## src/rtl/game_pkg.sv

```systemverilog
// Shared types and defaults for the monster-jump game controller.
package game_pkg;

  typedef enum logic [1:0] {StIdle, StRun, StOver} main_state_e;

  typedef enum logic [1:0] {PoseGround, PoseDuck, PoseAir, PoseLand} pose_e;

  typedef logic [3:0] bcd_digit_t;

  localparam int unsigned DefTickDiv   = 25_000_000;
  localparam int unsigned DefMinDiv    = 5_000_000;
  localparam int unsigned DefSpeedStep = 1_000_000;
  localparam int unsigned DefJumpTicks = 3;

  // Four-digit BCD increment with ripple carry; 9999 wraps to 0000.
  function automatic logic [15:0] bcd_inc(input logic [15:0] val);
    logic [15:0] res;
    bcd_digit_t  dig;
    logic        carry;
    res   = val;
    carry = 1'b1;
    for (int i = 0; i < 4; i++) begin
      dig = res[4*i +: 4];
      if (carry) begin
        if (dig == 4'd9) begin
          res[4*i +: 4] = 4'd0;
        end else begin
          res[4*i +: 4] = dig + 4'd1;
          carry         = 1'b0;
        end
      end
    end
    return res;
  endfunction

endpackage

```

## src/rtl/game_sequencer_tick_divider.sv

```systemverilog
// Scroll-rate divider: counts 0..period-1 while enabled and flags the wrap cycle.
module tick_divider #(
  parameter int unsigned Width = 8
) (
  input  logic             clk,
  input  logic             rst,
  input  logic             en,
  input  logic             clr,
  input  logic [Width-1:0] period,
  output logic             tick
);

  logic [Width-1:0] cnt_q;

  // >= keeps the counter safe if the period shrinks under it.
  assign tick = en & ~clr & (cnt_q >= period - Width'(1));

  always_ff @(posedge clk) begin
    if (rst || clr || !en) begin
      cnt_q <= '0;
    end else if (tick) begin
      cnt_q <= '0;
    end else begin
      cnt_q <= cnt_q + Width'(1);
    end
  end

endmodule

```

## src/rtl/game_sequencer.sv

```systemverilog
// Game controller: start/over FSM, jump/duck pose FSM, scroll divider and BCD score
// with speed-up every 100 points.
module game_sequencer
  import game_pkg::*;
#(
  parameter int unsigned TICK_DIV   = DefTickDiv,
  parameter int unsigned MIN_DIV    = DefMinDiv,
  parameter int unsigned SPEED_STEP = DefSpeedStep,
  parameter int unsigned JUMP_TICKS = DefJumpTicks
) (
  input  logic        clk,
  input  logic        rst,
  input  logic        btn_start,
  input  logic        btn_jump,
  input  logic        btn_duck,
  input  logic        col_in,
  output logic        up,
  output logic        down,
  output logic        scroll_tick,
  output logic        game_run,
  output logic        game_over,
  output logic [15:0] score
);

  localparam int unsigned PeriodW = $clog2(TICK_DIV + 1);
  localparam int unsigned StepSat = (SPEED_STEP > TICK_DIV) ? TICK_DIV : SPEED_STEP;
  localparam logic [PeriodW-1:0] TickDivP = PeriodW'(TICK_DIV);
  localparam logic [PeriodW-1:0] MinDivP  = PeriodW'(MIN_DIV);
  localparam logic [PeriodW-1:0] StepP    = PeriodW'(StepSat);
  localparam int unsigned AirW = $clog2(JUMP_TICKS + 1);
  localparam logic [AirW-1:0] AirLast = AirW'(JUMP_TICKS - 1);

  main_state_e main_q, main_d;
  pose_e pose_q, pose_d;
  logic [AirW-1:0] air_cnt_q, air_cnt_d;
  logic [PeriodW-1:0] period_q, period_d;
  logic [15:0] score_q, score_d;
  logic start_prev_q, start_edge_q, jump_prev_q, jump_edge_q;
  logic up_q, down_q, tick_q;
  logic run, due, enter_run;

  assign run = (main_q == StRun);

  tick_divider #(
    .Width (PeriodW)
  ) u_div (
    .clk    (clk),
    .rst    (rst),
    .en     (run),
    .clr    (col_in),
    .period (period_q),
    .tick   (due)
  );

  always_comb begin
    main_d    = main_q;
    enter_run = 1'b0;
    unique case (main_q)
      StIdle, StOver: begin
        if (start_edge_q) begin
          main_d    = StRun;
          enter_run = 1'b1;
        end
      end
      StRun:   if (col_in) main_d = StOver;
      default: main_d = StIdle;
    endcase
  end

  always_comb begin
    score_d  = score_q;
    period_d = period_q;
    if (enter_run) begin
      score_d  = '0;
      period_d = TickDivP;
    end else if (due) begin
      score_d = bcd_inc(score_q);
      if (score_q[7:0] == 8'h99) begin
        period_d = (period_q - MinDivP >= StepP) ? period_q - StepP : MinDivP;
      end
    end
  end

  // Pose advances on the registered tick, so airtime spans JUMP_TICKS visible pulses.
  always_comb begin
    pose_d    = pose_q;
    air_cnt_d = air_cnt_q;
    if (!run || col_in) begin
      pose_d    = PoseGround;
      air_cnt_d = '0;
    end else begin
      unique case (pose_q)
        PoseGround: begin
          if (jump_edge_q) begin
            pose_d    = PoseAir;
            air_cnt_d = '0;
          end else if (btn_duck) begin
            pose_d = PoseDuck;
          end
        end
        PoseDuck: begin
          if (jump_edge_q) begin
            pose_d    = PoseAir;
            air_cnt_d = '0;
          end else if (!btn_duck) begin
            pose_d = PoseGround;
          end
        end
        PoseAir: begin
          if (tick_q) begin
            if (air_cnt_q == AirLast) pose_d = PoseLand;
            else air_cnt_d = air_cnt_q + AirW'(1);
          end
        end
        PoseLand: if (tick_q) pose_d = PoseGround;
        default:  pose_d = PoseGround;
      endcase
    end
  end

  always_ff @(posedge clk) begin
    if (rst) begin
      main_q       <= StIdle;
      pose_q       <= PoseGround;
      air_cnt_q    <= '0;
      period_q     <= TickDivP;
      score_q      <= '0;
      start_prev_q <= 1'b0;
      start_edge_q <= 1'b0;
      jump_prev_q  <= 1'b0;
      jump_edge_q  <= 1'b0;
      up_q         <= 1'b0;
      down_q       <= 1'b0;
      tick_q       <= 1'b0;
    end else begin
      main_q       <= main_d;
      pose_q       <= pose_d;
      air_cnt_q    <= air_cnt_d;
      period_q     <= period_d;
      score_q      <= score_d;
      start_prev_q <= btn_start;
      start_edge_q <= btn_start & ~start_prev_q;
      jump_prev_q  <= btn_jump;
      jump_edge_q  <= btn_jump & ~jump_prev_q;
      up_q         <= (pose_d == PoseAir);
      down_q       <= (pose_d == PoseDuck);
      tick_q       <= due;
    end
  end

  assign up          = up_q;
  assign down        = down_q;
  assign scroll_tick = tick_q;
  assign game_run    = run;
  assign game_over   = (main_q == StOver);
  assign score       = score_q;

endmodule
```

## config.mk

```make
export PLATFORM = ihp-sg13g2
export DESIGN_NAME = game_sequencer
export DESIGN_NICKNAME = d
export VERILOG_FILES = /design/src/rtl/game_pkg.sv /design/src/rtl/game_sequencer_tick_divider.sv /design/src/rtl/game_sequencer.sv
export SDC_FILE = /design/constraint.sdc
export NUM_CORES = 1
export LEC_CHECK = 0
export ABC_AREA = 0
export BUFFER_PORTS_ARGS = -buffer_cell sg13g2_buf_2
export CORE_MARGIN = 20
export CORE_UTILIZATION = 50
export CTS_CLUSTER_SIZE = 6
export DETAILED_ROUTE_END_ITERATION = 8
export GPL_TIMING_DRIVEN = 0
export MAX_ROUTING_LAYER = Metal4
export PLACE_DENSITY = 0.67
export SETUP_SLACK_MARGIN = 0.5
export SLEW_MARGIN = 40
export SYNTH_ARGS = -nofsm -noshare
export SYNTH_HDL_FRONTEND = slang
export SYNTH_SLANG_ARGS = --single-unit
export TNS_END_PERCENT = 10
```

## constraint.sdc

```tcl
create_clock -name clk -period 2.6 [get_ports clk]
set_input_delay 0.78 -clock clk [delete_from_list [all_inputs] [get_ports clk]]
set_output_delay 0.78 -clock clk [all_outputs]
set_load 0.005 [all_outputs]
```

Word-level counts from Yosys, hierarchy flattened
Index checks and enable logic that the tools add are counted.

cells by class
  add/subtract/negate cells = 9
  order comparisons = 2
  mux-type cells = 34
  eq/ne operators = 18
  reduce and logical (&&, ||, !) cells = 18
  bitwise operators = 7

operators by type and width
  cell                                                                                    count
  2-bit 2-to-1 mux                                                                        13
  25-bit by 1-bit adder with 25-bit output (second input constant)                        1
  25-bit by 20-bit greater-or-equal comparator with 1-bit output (second input constant)  1
  25-bit greater-or-equal comparator                                                      1
  25-bit 2-to-1 mux                                                                       1
  25-bit by 1-bit subtractor with 25-bit output (second input constant)                   1
  25-bit by 20-bit subtractor with 25-bit output (second input constant)                  1
  25-bit by 23-bit subtractor with 25-bit output (second input constant)                  1
  4-bit by 1-bit adder with 4-bit output (second input constant)                          4
  4-bit == test (second input constant)                                                   4
  4-bit 2-to-1 mux                                                                        4
  1-bit 2-to-1 mux                                                                        13
  2-bit == test (second input constant)                                                   5
  2-bit AND reduction                                                                     5
  2-bit OR reduction                                                                      5
  8-bit == test (second input constant)                                                   1
  2-bit inequality test (second input constant)                                           4
  2-bit one-hot mux with 2 select lines                                                   2
  2-bit one-hot mux with 4 select lines                                                   1
  2-bit by 1-bit == test with 1-bit output (second input constant)                        3
  1-bit AND                                                                               4
  2-bit logical NOT                                                                       2
  4-bit AND reduction                                                                     1
  1-bit logical OR                                                                        3
  other kinds (5)                                                                         7

word-level totals
  input bits = 6
  logic and storage cells = 104
  register bits = 79

Depth between registers and ports, before layout
Gate-level depths: netlist (run 1).

  depth after elaboration = 12
  depth in mapped cells = 17

Cells and area by module
Synthesis (run 1) repeated with hierarchy kept, for this count alone.

second synthesis, totals
  cell total of the unflattened synthesis = 626
  area total of the unflattened synthesis = 8,875.6 um^2

modules (own cells, without submodules)
  module          cells each  seq. area each (um^2)  instances  area each (um^2)
  game_sequencer  299         2,351.5                1          4,641.0
  tick_divider    327         1,224.7                1          4,234.5

Least setup slack after synthesis (run 1)
Ideal clock, no wire load.

  kind = reg2reg
  start = reg period_q[16]
  end = reg period_q[8]
  data required time = 2.462 ns
  setup slack = 0.419 ns
  library setup time = 0.138 ns
  buffers on the path = 6
  cell stages (with the launch flop) = 18
  clock period less this slack = 2.181 ns
  arrival = 2.044 ns
  cell sequence = dfrbpq_1 buf_4 nor4_1 and4_1 buf_4 nand3_1 buf_4 a221oi_1 and4_1 a21o_1 nand3_1 a21oi_2 buf_8 and2_1 buf_8 buf_8 o21ai_1 a221oi_1

on the way
  longest elaborated chain between the ends = 4

RTL lines
  element                                        line                               RTL
  start: declaration                             game_sequencer.sv:36               logic [PeriodW-1:0] period_q, period_d;
  start signal: assignment                       game_sequencer.sv:126              period_q <= TickDivP;
  start signal: assignment                       game_sequencer.sv:139              period_q <= period_d;
  25-bit by 1-bit subtractor with 25-bit output  game_sequencer_tick_divider.sv:16  assign tick = en & ~clr & (cnt_q >= period - Width'(1));
  25-bit greater-or-equal comparator             game_sequencer_tick_divider.sv:16
  1-bit AND                                      game_sequencer_tick_divider.sv:16
  2-bit AND reduction (no source line)           -

Several ways; a longest one is shown, not always the timed one.
A chain may end at the register's enable or synchronous reset.

Final worst setup path (run 1)
  start = reg period_q[17]
  end = reg period_q[8]

The elaborated chain is that of the path after synthesis.

==> results.ini, run 1 <==
[outcome]
status=finished with violations
violations=fanout limit

[timing]
skew_ns=0.00296
slew_headroom_pct=87.0
rsz0062_at_grt=yes
timing.final.crit_share_pct=93.4
setup_violations=0
tightest_slew_ns=0.327
fmax_mhz=412
drv_slew=0
hold-worst-slack_ns=0.227
drv_fanout=1
min_period_ns=2.43
hold_violations=0
layout_setup_ws_ns=0.171

[cts]
clockBufferDepth=2
cts_tree=built
ctsHoldBuffers=0
cts_buffers=17
insertion_delay_ns=0.33
clkTransAtPathRegs_ns=0.03
cts_max_level=4
clock_sinks=73
root_buffer=buf_4

[logic_synthesis]
synthTopCellsByArea=dfrbpq_1 41%, nor2_1 6.1%, o21ai_1 4.8%, xnor2_1 4.2%, a21oi_1 3.7%
yosys.area.top_type=dfrbpq_1
synth.top_cell.area_share_pct=41.0
syn_area_um2=8720
synth_seq_cells=73
synth_cell_types=33
avgSynthCellArea_um2=14.4
ys.flop_type=dfrbpq_1
yosys-top-cells-count=73 x dfrbpq_1, 73 x nor2_1, 46 x o21ai_1
yosysWarnings=1
synthCells=607
yosysSeqAreaShare_pct=41.0

[final_layout]
n_antenna_cell=0
fill_cells=922
ff_latch_area_um2=3580
nets=784
layout-drive-gt1-share_pct=11.4
fin_area_um2=10500
multi_input_area_um2=4450
areaGrowthSynthToFinish_pct=20.7

[critical_path]
cpPeakStageDelay_ns=0.25
crit_buf_inv=10
worstPathMaxFanout=8
crit_required_ns=2.79
crit_arrival_ns=2.62
critPathSlowestCell=a221oi_1
cp.depth=21
path_cells=buf_4 > buf_4 > nor4_2 > and4_1 > buf_8 > nand3_1 > buf_4 > a221oi_1 > nor4_1 > o21ai_1 > nand3_1 > buf_4 > a21oi_2 > buf_8 > buf_16 > and2_1 > buf_8 > buf_16 > buf_16 > o21ai_1 > a221oi_1
critPathKind=register to register
worstSetupEndpointType=register
startpoint_type=register
worstRegToRegCells=21
path_common_cell=buf_4
regToRegSetupSlack_ns=0.17
crit_family=buffers and inverters

[route]
routed_wl_mm=16.8
drc=0
dr.first_iter.drc_count=256
wl_per_cell_um=21.5
wl_metal3_mm=7.14
wl_metal2_mm=8.95
wl_metal4_um=737
vias=4518
drt_pass1_iterations=4
drtAntennaViolNets=0
top_layer=Metal4
avgViaCountPerCell=5.77

[die]
die_w_um=172
fp.dieH_um=172
num_io_pins=27
initial_utilization_pct=51.6
rows=34
taps=0
core-area_um2=16900
dieArea_um2=29600

[job]
max_cap_violations=0

[place]
gp_congestion=0.611
port_buffers=25
place_ws_ns=-0.384
place_area_um2=9670
hpwl_mm=12.6

[global_routing]
grt_max_degree=17
grtUsageTotal_pct=11.0
grt_pass1_vias=4472
antenna_found_initial=0
grt_pass1_wl_mm=27.2
grt-ovfl-total=0

[min_path]
hold_path_class=register to register
hold_depth=1

[power]
total_power_uw=2320
power_density_nw_per_um2=221
ir_drop_v=0.00675
p_leak_uw=0.448

## flip-flops by register name (all words and copies together), names as in the netlist, 2 cells and up
register / cells
u_div.cnt_q: 25
pose_q: 2
air_cnt_q: 2
score: 16
main_q: 2
period_q: 19
## routing by layer
layer,track usage (%),vias to the layer above
Metal1,-,2402
Metal4,0.0312,0
Metal3,12.0,128
Metal5,-,-
Metal2,20.6,1988
## metrics by stage
stage	setup TNS [ns]	util, %	cells
global route	0	62.3	783
floorplan	0	-	679
finish	0	62.3	783
CTS	0	61.9	780
global placement	0	56.2	704
detailed placement	-6.77	57.2	728
## worst paths after layout
check | start | to
max | period_q[17]$_SDFFE_PP0P_ | period_q[8]$_SDFFE_PP0P_
max reg2reg | period_q[17]$_SDFFE_PP0P_ | period_q[8]$_SDFFE_PP0P_
min | jump_prev_q$_SDFF_PP0_ | jump_edge_q$_SDFF_PP0_
min reg2reg | jump_prev_q$_SDFF_PP0_ | jump_edge_q$_SDFF_PP0_
## cell families (layout without fill, tap and decap cells)
family / count (synthesis) / count (layout) / synth area share [%]
xor gates and xnor gates: 41 / 41 / 6.82
DFF: 73 / 73 / 41.0
other: 1 / 73 / 0.0832
and+or+nand+nor: 282 / 282 / 29.3
AOI/OAI and AO/OA: 116 / 116 / 13.6
buffers and inverters: 90 / 194 / 8.40
muxes: 4 / 4 / 0.832
## repair_timing
item / 4_1_cts / 5_1_grt
endpoints found under the hold margin: 0 / 0
setup buffers: 28 / 3
pin swaps: 21 / 5
endpoints found under the setup margin: 60 / 60
gates resized for setup: 24 / 7
## layout by cell type (no fill, tap or decap), drive strengths merged, types with 4 or more instances in the layout
cell type / synthesis / final
nor4: 11 / 11
nand3b: 4 / 4
a221oi: 13 / 13
nand3: 28 / 28
and2: 19 / 19
dfrbpq: 73 / 73
tiehi: 1 / 73
and3: 5 / 5
nand2b: 21 / 21
inv: 32 / 39
nand2: 40 / 40
nor3: 18 / 18
xnor2: 25 / 25
a22oi: 8 / 8
nor2: 73 / 73
or3: 5 / 5
a21o: 12 / 12
nand4: 21 / 21
nor2b: 21 / 21
mux2: 4 / 4
a21oi: 37 / 37
or2: 4 / 4
xor2: 16 / 16
buf: 58 / 155
o21ai: 46 / 46
and4: 9 / 9
## where the power goes
group,switching [uW],internal (uW)
combinational,29.4,10.4
clock,314,471
sequential,1.66,1500
total,345,1980
## layout make-up
class	count	area share, %
buffer	58	5.63
clock buffer	17	3.72
clock inverter	7	0.362
inverter	32	1.65
multi-input combinational	443	42.3
sequential	73	34.0
tie	73	5.03
timing repair buffer	80	7.34
(Power assumes the default switching activity.)
==> run 2: changes to the inputs <==
--- a/config.mk
+++ b/config.mk
@@ -14,6 +14,7 @@
 export GPL_TIMING_DRIVEN = 0
 export MAX_ROUTING_LAYER = Metal4
 export PLACE_DENSITY = 0.67
+export REMOVE_ABC_BUFFERS = 1
 export SETUP_SLACK_MARGIN = 0.5
 export SLEW_MARGIN = 40
 export SYNTH_ARGS = -nofsm -noshare
==> results.ini, run 2 (same netlist as run 1, synthesis figures left out) <==
[critical_path]
regToRegEndpoint=period_q[8]$_SDFFE_PP0P_
cp.depth=18  ; -14%
crit_family=buffers and inverters
path_cells=buf_2 > nor3_2 > buf_1 > buf_1 > nand4_1 > o21ai_1 > nand2_1 > a221oi_1 > a21o_1 > nand3_1 > buf_4 > a21oi_2 > buf_8 > and2_2 > buf_8 > buf_16 > o21ai_1 > a221oi_1
worstRegToRegCells=18  ; -14%
worstSetupEndpointType=register
cpPeakStageDelay_ns=0.20  ; -0.05 ns
worstPathMaxFanout=8  ; unchanged
crit_arrival_ns=2.58  ; -0.04 ns
startpoint_type=register
crit_required_ns=2.78  ; about the same
crit_buf_inv=7  ; -3
regToRegSetupSlack_ns=0.20  ; +0.03 ns
critPathKind=register to register
cp-startpoint=period_q[10]$_SDFFE_PP0P_
critPathSlowestCell=dfrbpq_1
reg2reg_from=period_q[10]$_SDFFE_PP0P_

[timing]
min_period_ns=2.40  ; -0.0305 ns
hold_violations=0  ; unchanged
skew_ns=0.00536  ; +0.00240 ns
hold-worst-slack_ns=0.228  ; +0.000944 ns
drv_fanout=1  ; unchanged
tightest_slew_ns=0.346  ; +0.0192 ns
setup_violations=0  ; unchanged
fmax_mhz=417  ; +1.3%
timing.final.crit_share_pct=92.3  ; -1.2 points
rsz0062_at_grt=yes
drv_slew=0  ; unchanged
fin_setup_tns_ns=0  ; unchanged
slew_headroom_pct=86.2  ; -0.77 points

[route]
drc=0  ; unchanged
routed_wl_mm=15.9  ; -5.7%
vias=4363  ; -3.4%
wl_metal3_mm=6.75  ; -5.5%
wl_per_cell_um=21.4  ; -0.44%
drtAntennaViolNets=0  ; unchanged
wl_metal2_mm=8.27  ; -7.5%
wl_metal4_um=854  ; +16%
drt_pass1_iterations=4  ; unchanged
dr.first_iter.drc_count=225  ; -12%
avgViaCountPerCell=5.88  ; +1.9%

[die]
rows=34  ; unchanged
taps=0  ; unchanged
core-area_um2=16900  ; unchanged
die_w_um=172  ; unchanged
dieArea_um2=29600  ; unchanged
initial_utilization_pct=51.6  ; unchanged
fp.dieH_um=172  ; unchanged
num_io_pins=27  ; unchanged

[global_routing]
grt-ovfl-total=0  ; unchanged
antenna_found_initial=0  ; unchanged
grtUsageTotal_pct=10.4  ; -0.66 points
grt_pass1_wl_mm=25.8  ; -5.2%
grt_max_degree=17  ; unchanged
grt_pass1_vias=4374  ; -2.2%

[final_layout]
layout_common_cells=73 x nor2_1, 73 x tiehi, 71 x dfrbpq_1, 47 x buf_1, 46 x o21ai_1
fin_area_um2=10200  ; -3.3%
nets=743  ; -5.2%
layout-drive-gt1-share_pct=11.1  ; -0.32 points
top_register=u_div.cnt_q
n_antenna_cell=0  ; unchanged
stdcell_count=742  ; -5.2%
areaGrowthSynthToFinish_pct=16.7
largest_reg_flops=25  ; unchanged
utilization_pct=60.3  ; -2.0 points

[place]
dp.cells=681  ; -6.5%
hpwl_mm=11.4  ; -9.2%
gp_congestion=0.622  ; +1.8%
place_area_um2=9170  ; -5.1%
port_buffers=26  ; +4.0%

[min_path]
hold_path_class=register to register
hold_depth=1  ; unchanged
hold_end=jump_edge_q$_SDFF_PP0_
min_from=jump_prev_q$_SDFF_PP0_

[cts]
cts_tree=built
root_buffer=buf_4
clockBufferDepth=2  ; unchanged
insertion_delay_ns=0.33  ; about the same
cts_max_level=4  ; unchanged
clock_sinks=73  ; unchanged
cts_buffers=17  ; unchanged
clkTransAtPathRegs_ns=0.03  ; about the same

[outcome]
violations=fanout limit
status=finished with violations

[power]
power_density_nw_per_um2=228  ; +3.4%
p_leak_uw=0.464  ; +3.8%
ir_drop_v=0.00472  ; -30%

[job]
max_cap_violations=0  ; unchanged

-- run 2: repair_timing --
action,in CTS,in global routing
setup buffers,23,14
hold buffers,0,0
endpoints found under the setup margin,61,60
resized for setup,45,7
pin swaps,9,12
hold endpoints to repair,0,0
-- run 2: worst max-delay path by stage --
| stage | to | slack [ns] |
|---|---|---|
| finish | period_q[8]$_SDFFE_PP0P_ | 0.20 |
| global route | period_q[8]$_SDFFE_PP0P_ | 0.05 |
| CTS | period_q[8]$_SDFFE_PP0P_ | 0.26 |
| detailed placement | u_div.cnt_q[15]$_SDFF_PP0_ | -0.81 |
| global placement | period_q[17]$_SDFFE_PP0P_ | -0.50 |
| floorplan | period_q[17]$_SDFFE_PP0P_ | 0.13 |
-- run 2: routing by layer --
layer | part of all wire [%] | track usage [%]
Metal5 | 0 | -
Metal4 | 5.4 | 0.390
Metal3 | 43 | 11.6
Metal2 | 52 | 18.7
-- run 2: worst reg2reg max path, stage by stage (launching register included) --
cell,delay (ns)
dfrbpq_1,0.20
buf_2,0.14
nor3_2,0.15
buf_1,0.11
buf_1,0.12
nand4_1,0.17
o21ai_1,0.16
nand2_1,0.11
a221oi_1,0.10
a21o_1,0.14
nand3_1,0.08
buf_4,0.11
a21oi_2,0.09
buf_8,0.10
and2_2,0.11
buf_8,0.09
buf_16,0.07
o21ai_1,0.06
a221oi_1,0.16
-- run 2: power breakdown --
part           switching (uW)  internal, uW
Combinational            27.2          11.1
Sequential               1.55          1500
Clock                     314           471
Total                     343          1980
-- run 2: area by class of cell --
cell class,instances,area [um^2]
Tie cell,73,530
Inverter,32,174
Multi-Input combinational cell,443,4450
Timing Repair Buffer,97,1020
Clock buffer,17,392
Fill cell,930,6720
Clock inverter,7,38.1
Sequential cell,73,3580
-- run 2: metrics by stage --
step	total power [uW]	setup slack (ns)
floorplan	1540	0.133
global placement	1550	-0.499
detailed placement	1550	-0.811
CTS	2350	0.264
global route	2400	0.0476
finish	2320	0.201
==> run 3: changes to the inputs <==
--- a/config.mk
+++ b/config.mk
@@ -14,6 +14,7 @@
 export GPL_TIMING_DRIVEN = 0
 export MAX_ROUTING_LAYER = Metal4
 export PLACE_DENSITY = 0.67
+export RECOVER_POWER = 50
 export REMOVE_ABC_BUFFERS = 1
 export SETUP_SLACK_MARGIN = 0.5
 export SLEW_MARGIN = 40
==> results.ini, run 3 (same netlist as run 1, synthesis figures left out) <==
[critical_path]
crit_buf_inv=7  ; unchanged
reg2reg_from=period_q[10]$_SDFFE_PP0P_
startpoint_type=register
cpPeakStageDelay_ns=0.20  ; about the same
regToRegEndpoint=period_q[8]$_SDFFE_PP0P_
crit_required_ns=2.78  ; about the same
worstRegToRegCells=18  ; unchanged
crit_family=buffers and inverters
worstSetupEndpointType=register
worstPathMaxFanout=8  ; unchanged
critPathSlowestCell=dfrbpq_1
path_cells=buf_2 > nor3_2 > buf_1 > buf_1 > nand4_1 > o21ai_1 > nand2_1 > a221oi_1 > a21o_1 > nand3_1 > buf_4 > a21oi_2 > buf_8 > and2_2 > buf_8 > buf_16 > o21ai_1 > a221oi_1
regToRegSetupSlack_ns=0.20  ; about the same
crit_arrival_ns=2.58  ; about the same
critPathKind=register to register

[cts]
insertion_delay_ns=0.33  ; about the same
ctsHoldBuffers=0  ; unchanged
cts_buffers=17  ; unchanged
clkTransAtPathRegs_ns=0.03  ; about the same
cts_max_level=4  ; unchanged
clockBufferDepth=2  ; unchanged
cts_tree=built
clock_sinks=73  ; unchanged
root_buffer=buf_4

[timing]
skew_ns=0.00435  ; -0.00101 ns
drv_slew=0  ; unchanged
fin_setup_tns_ns=0  ; unchanged
fmax_mhz=416  ; -0.12%
slew_headroom_pct=86.3  ; +0.12 points
hold_violations=0  ; unchanged
min_period_ns=2.40  ; +0.00300 ns
layout_setup_ws_ns=0.198  ; -0.00300 ns
timing.final.crit_share_pct=92.4  ; +0.12 points
rsz0062_at_grt=yes
drv_fanout=1  ; unchanged
setup_violations=0  ; unchanged
tightest_slew_ns=0.343  ; -0.00293 ns

[die]
taps=0  ; unchanged
num_io_pins=27  ; unchanged
dieArea_um2=29600  ; unchanged
core-area_um2=16900  ; unchanged
die_w_um=172  ; unchanged
rows=34  ; unchanged
fp.dieH_um=172  ; unchanged
initial_utilization_pct=51.6  ; unchanged

[final_layout]
multi_input_area_um2=4450  ; about the same
top_register=u_div.cnt_q
fill_cells=947  ; +1.8%
n_antenna_cell=0  ; unchanged
utilization_pct=59.8  ; -0.48 points
layout_common_cells=73 x nor2_1, 73 x tiehi, 73 x buf_1, 72 x dfrbpq_1, 46 x o21ai_1
fin_area_um2=10100  ; -0.80%
ff_latch_area_um2=3580  ; about the same
layout-drive-gt1-share_pct=7.14  ; -3.9 points
areaGrowthSynthToFinish_pct=15.8
nets=743  ; unchanged
largest_reg_flops=25  ; unchanged

[power]
p_switching_uw=342  ; -0.45%
total_power_uw=2320  ; -0.11%
seqPwrFrac_pct=64.6  ; about the same
internal_power_uw=1980  ; about the same
ir_drop_v=0.00470  ; -0.38%
pwr-share-comb_pct=1.6  ; about the same
pwr-share-clk_pct=33.8  ; about the same
power_density_nw_per_um2=230  ; +0.69%
p_leak_uw=0.464  ; about the same
sw_frac_of_total_pct=14.7  ; -0.049 points

[outcome]
violations=fanout limit
status=finished with violations

[route]
drt_pass1_iterations=4  ; unchanged
drc=0  ; unchanged
dr.first_iter.drc_count=238  ; +5.8%
routed_wl_mm=15.9  ; about the same
vias=4384  ; +0.48%
wl_per_cell_um=21.4  ; about the same
avgViaCountPerCell=5.91  ; +0.48%
drtAntennaViolNets=0  ; unchanged

[global_routing]
antenna_found_initial=0  ; unchanged
grt_pass1_vias=4374  ; unchanged
grt_max_degree=17  ; unchanged
grtUsageTotal_pct=10.4  ; unchanged
grt-ovfl-total=0  ; unchanged
grt_pass1_wl_mm=25.8  ; unchanged

[place]
port_buffers=26  ; unchanged
hpwl_mm=11.4  ; unchanged
place_area_um2=9170  ; unchanged
place_ws_ns=-0.811  ; unchanged
gp_congestion=0.622  ; unchanged

[min_path]
hold_path_class=register to register
hold_end=jump_edge_q$_SDFF_PP0_
min_from=jump_prev_q$_SDFF_PP0_
hold_depth=1  ; unchanged

[job]
max_cap_violations=0  ; unchanged

[run 3: cell types whose count changed in the layout (fill, tap and decap cells not counted)]
cell	change
and3_1	+1
and3_2	-1
buf_1	+26
buf_2	-24
buf_8	-2
dfrbpq_1	+1
dfrbpq_2	-1
nand2_1	+1
nand2_2	-1
[run 3: what timing repair did]
item	CTS	global route
pin swaps	9	12
setup buffers	23	14
gates cloned	0	0
gates resized for setup	45	7
endpoints found under the setup margin	61	60
[run 3: worst max-delay path by stage]
| stage | startpoint | end | cells after the start |
|---|---|---|---|
| final | period_q[10]$_SDFFE_PP0P_ | period_q[8]$_SDFFE_PP0P_ | 18 |
| after detailed placement | period_q[7]$_SDFFE_PP0P_ | u_div.cnt_q[15]$_SDFF_PP0_ | 16 |
| after global routing | period_q[7]$_SDFFE_PP0P_ | period_q[8]$_SDFFE_PP0P_ | 19 |
| after floorplan | period_q[7]$_SDFFE_PP0P_ | period_q[17]$_SDFFE_PP0P_ | 11 |
| after global placement | period_q[7]$_SDFFE_PP0P_ | period_q[17]$_SDFFE_PP0P_ | 11 |
| after CTS | period_q[8]$_SDFFE_PP0P_ | period_q[8]$_SDFFE_PP0P_ | 19 |
[run 3: area by class of cell]
cell class	instances	share of cell area [%]
clock buffers	17	3.88
clock inverters	7	0.377
inverters	32	1.72
multi-input cells	443	44.0
flip-flops and latches	73	35.4
tie cells	73	5.24
repair buffers	97	9.36
[run 3: power groups by stage]
stage	Clock (uW)	Combinational [uW]	Sequential (uW)
floorplan	0	22.9	1510
global placement	0	31.9	1510
detailed placement	0	35.7	1510
CTS	810	37.4	1500
global route	858	42.9	1500
finish	785	37.2	1500
[run 3: layer usage]
| metal | track usage (%) | vias to the layer above | share of wire (%) | wire (um) |
|---|---|---|---|---|
| Metal1 | - | 2310 | - | - |
| Metal2 | 18.7 | 1942 | 52 | 8190 |
| Metal3 | 11.6 | 132 | 43 | 6780 |
| Metal4 | 0.390 | 0 | 5.6 | 895 |
| Metal5 | - | - | 0 | 0 |
[run 3: per-stage QoR]
stage | cells | hold slack [ns]
2_1_floorplan | 621 | 0.214
3_3_place_gp | 647 | 0.220
3_5_place_dp | 681 | 0.223
4_1_cts | 728 | 0.233
5_1_grt | 742 | 0.239
6_report | 742 | 0.228
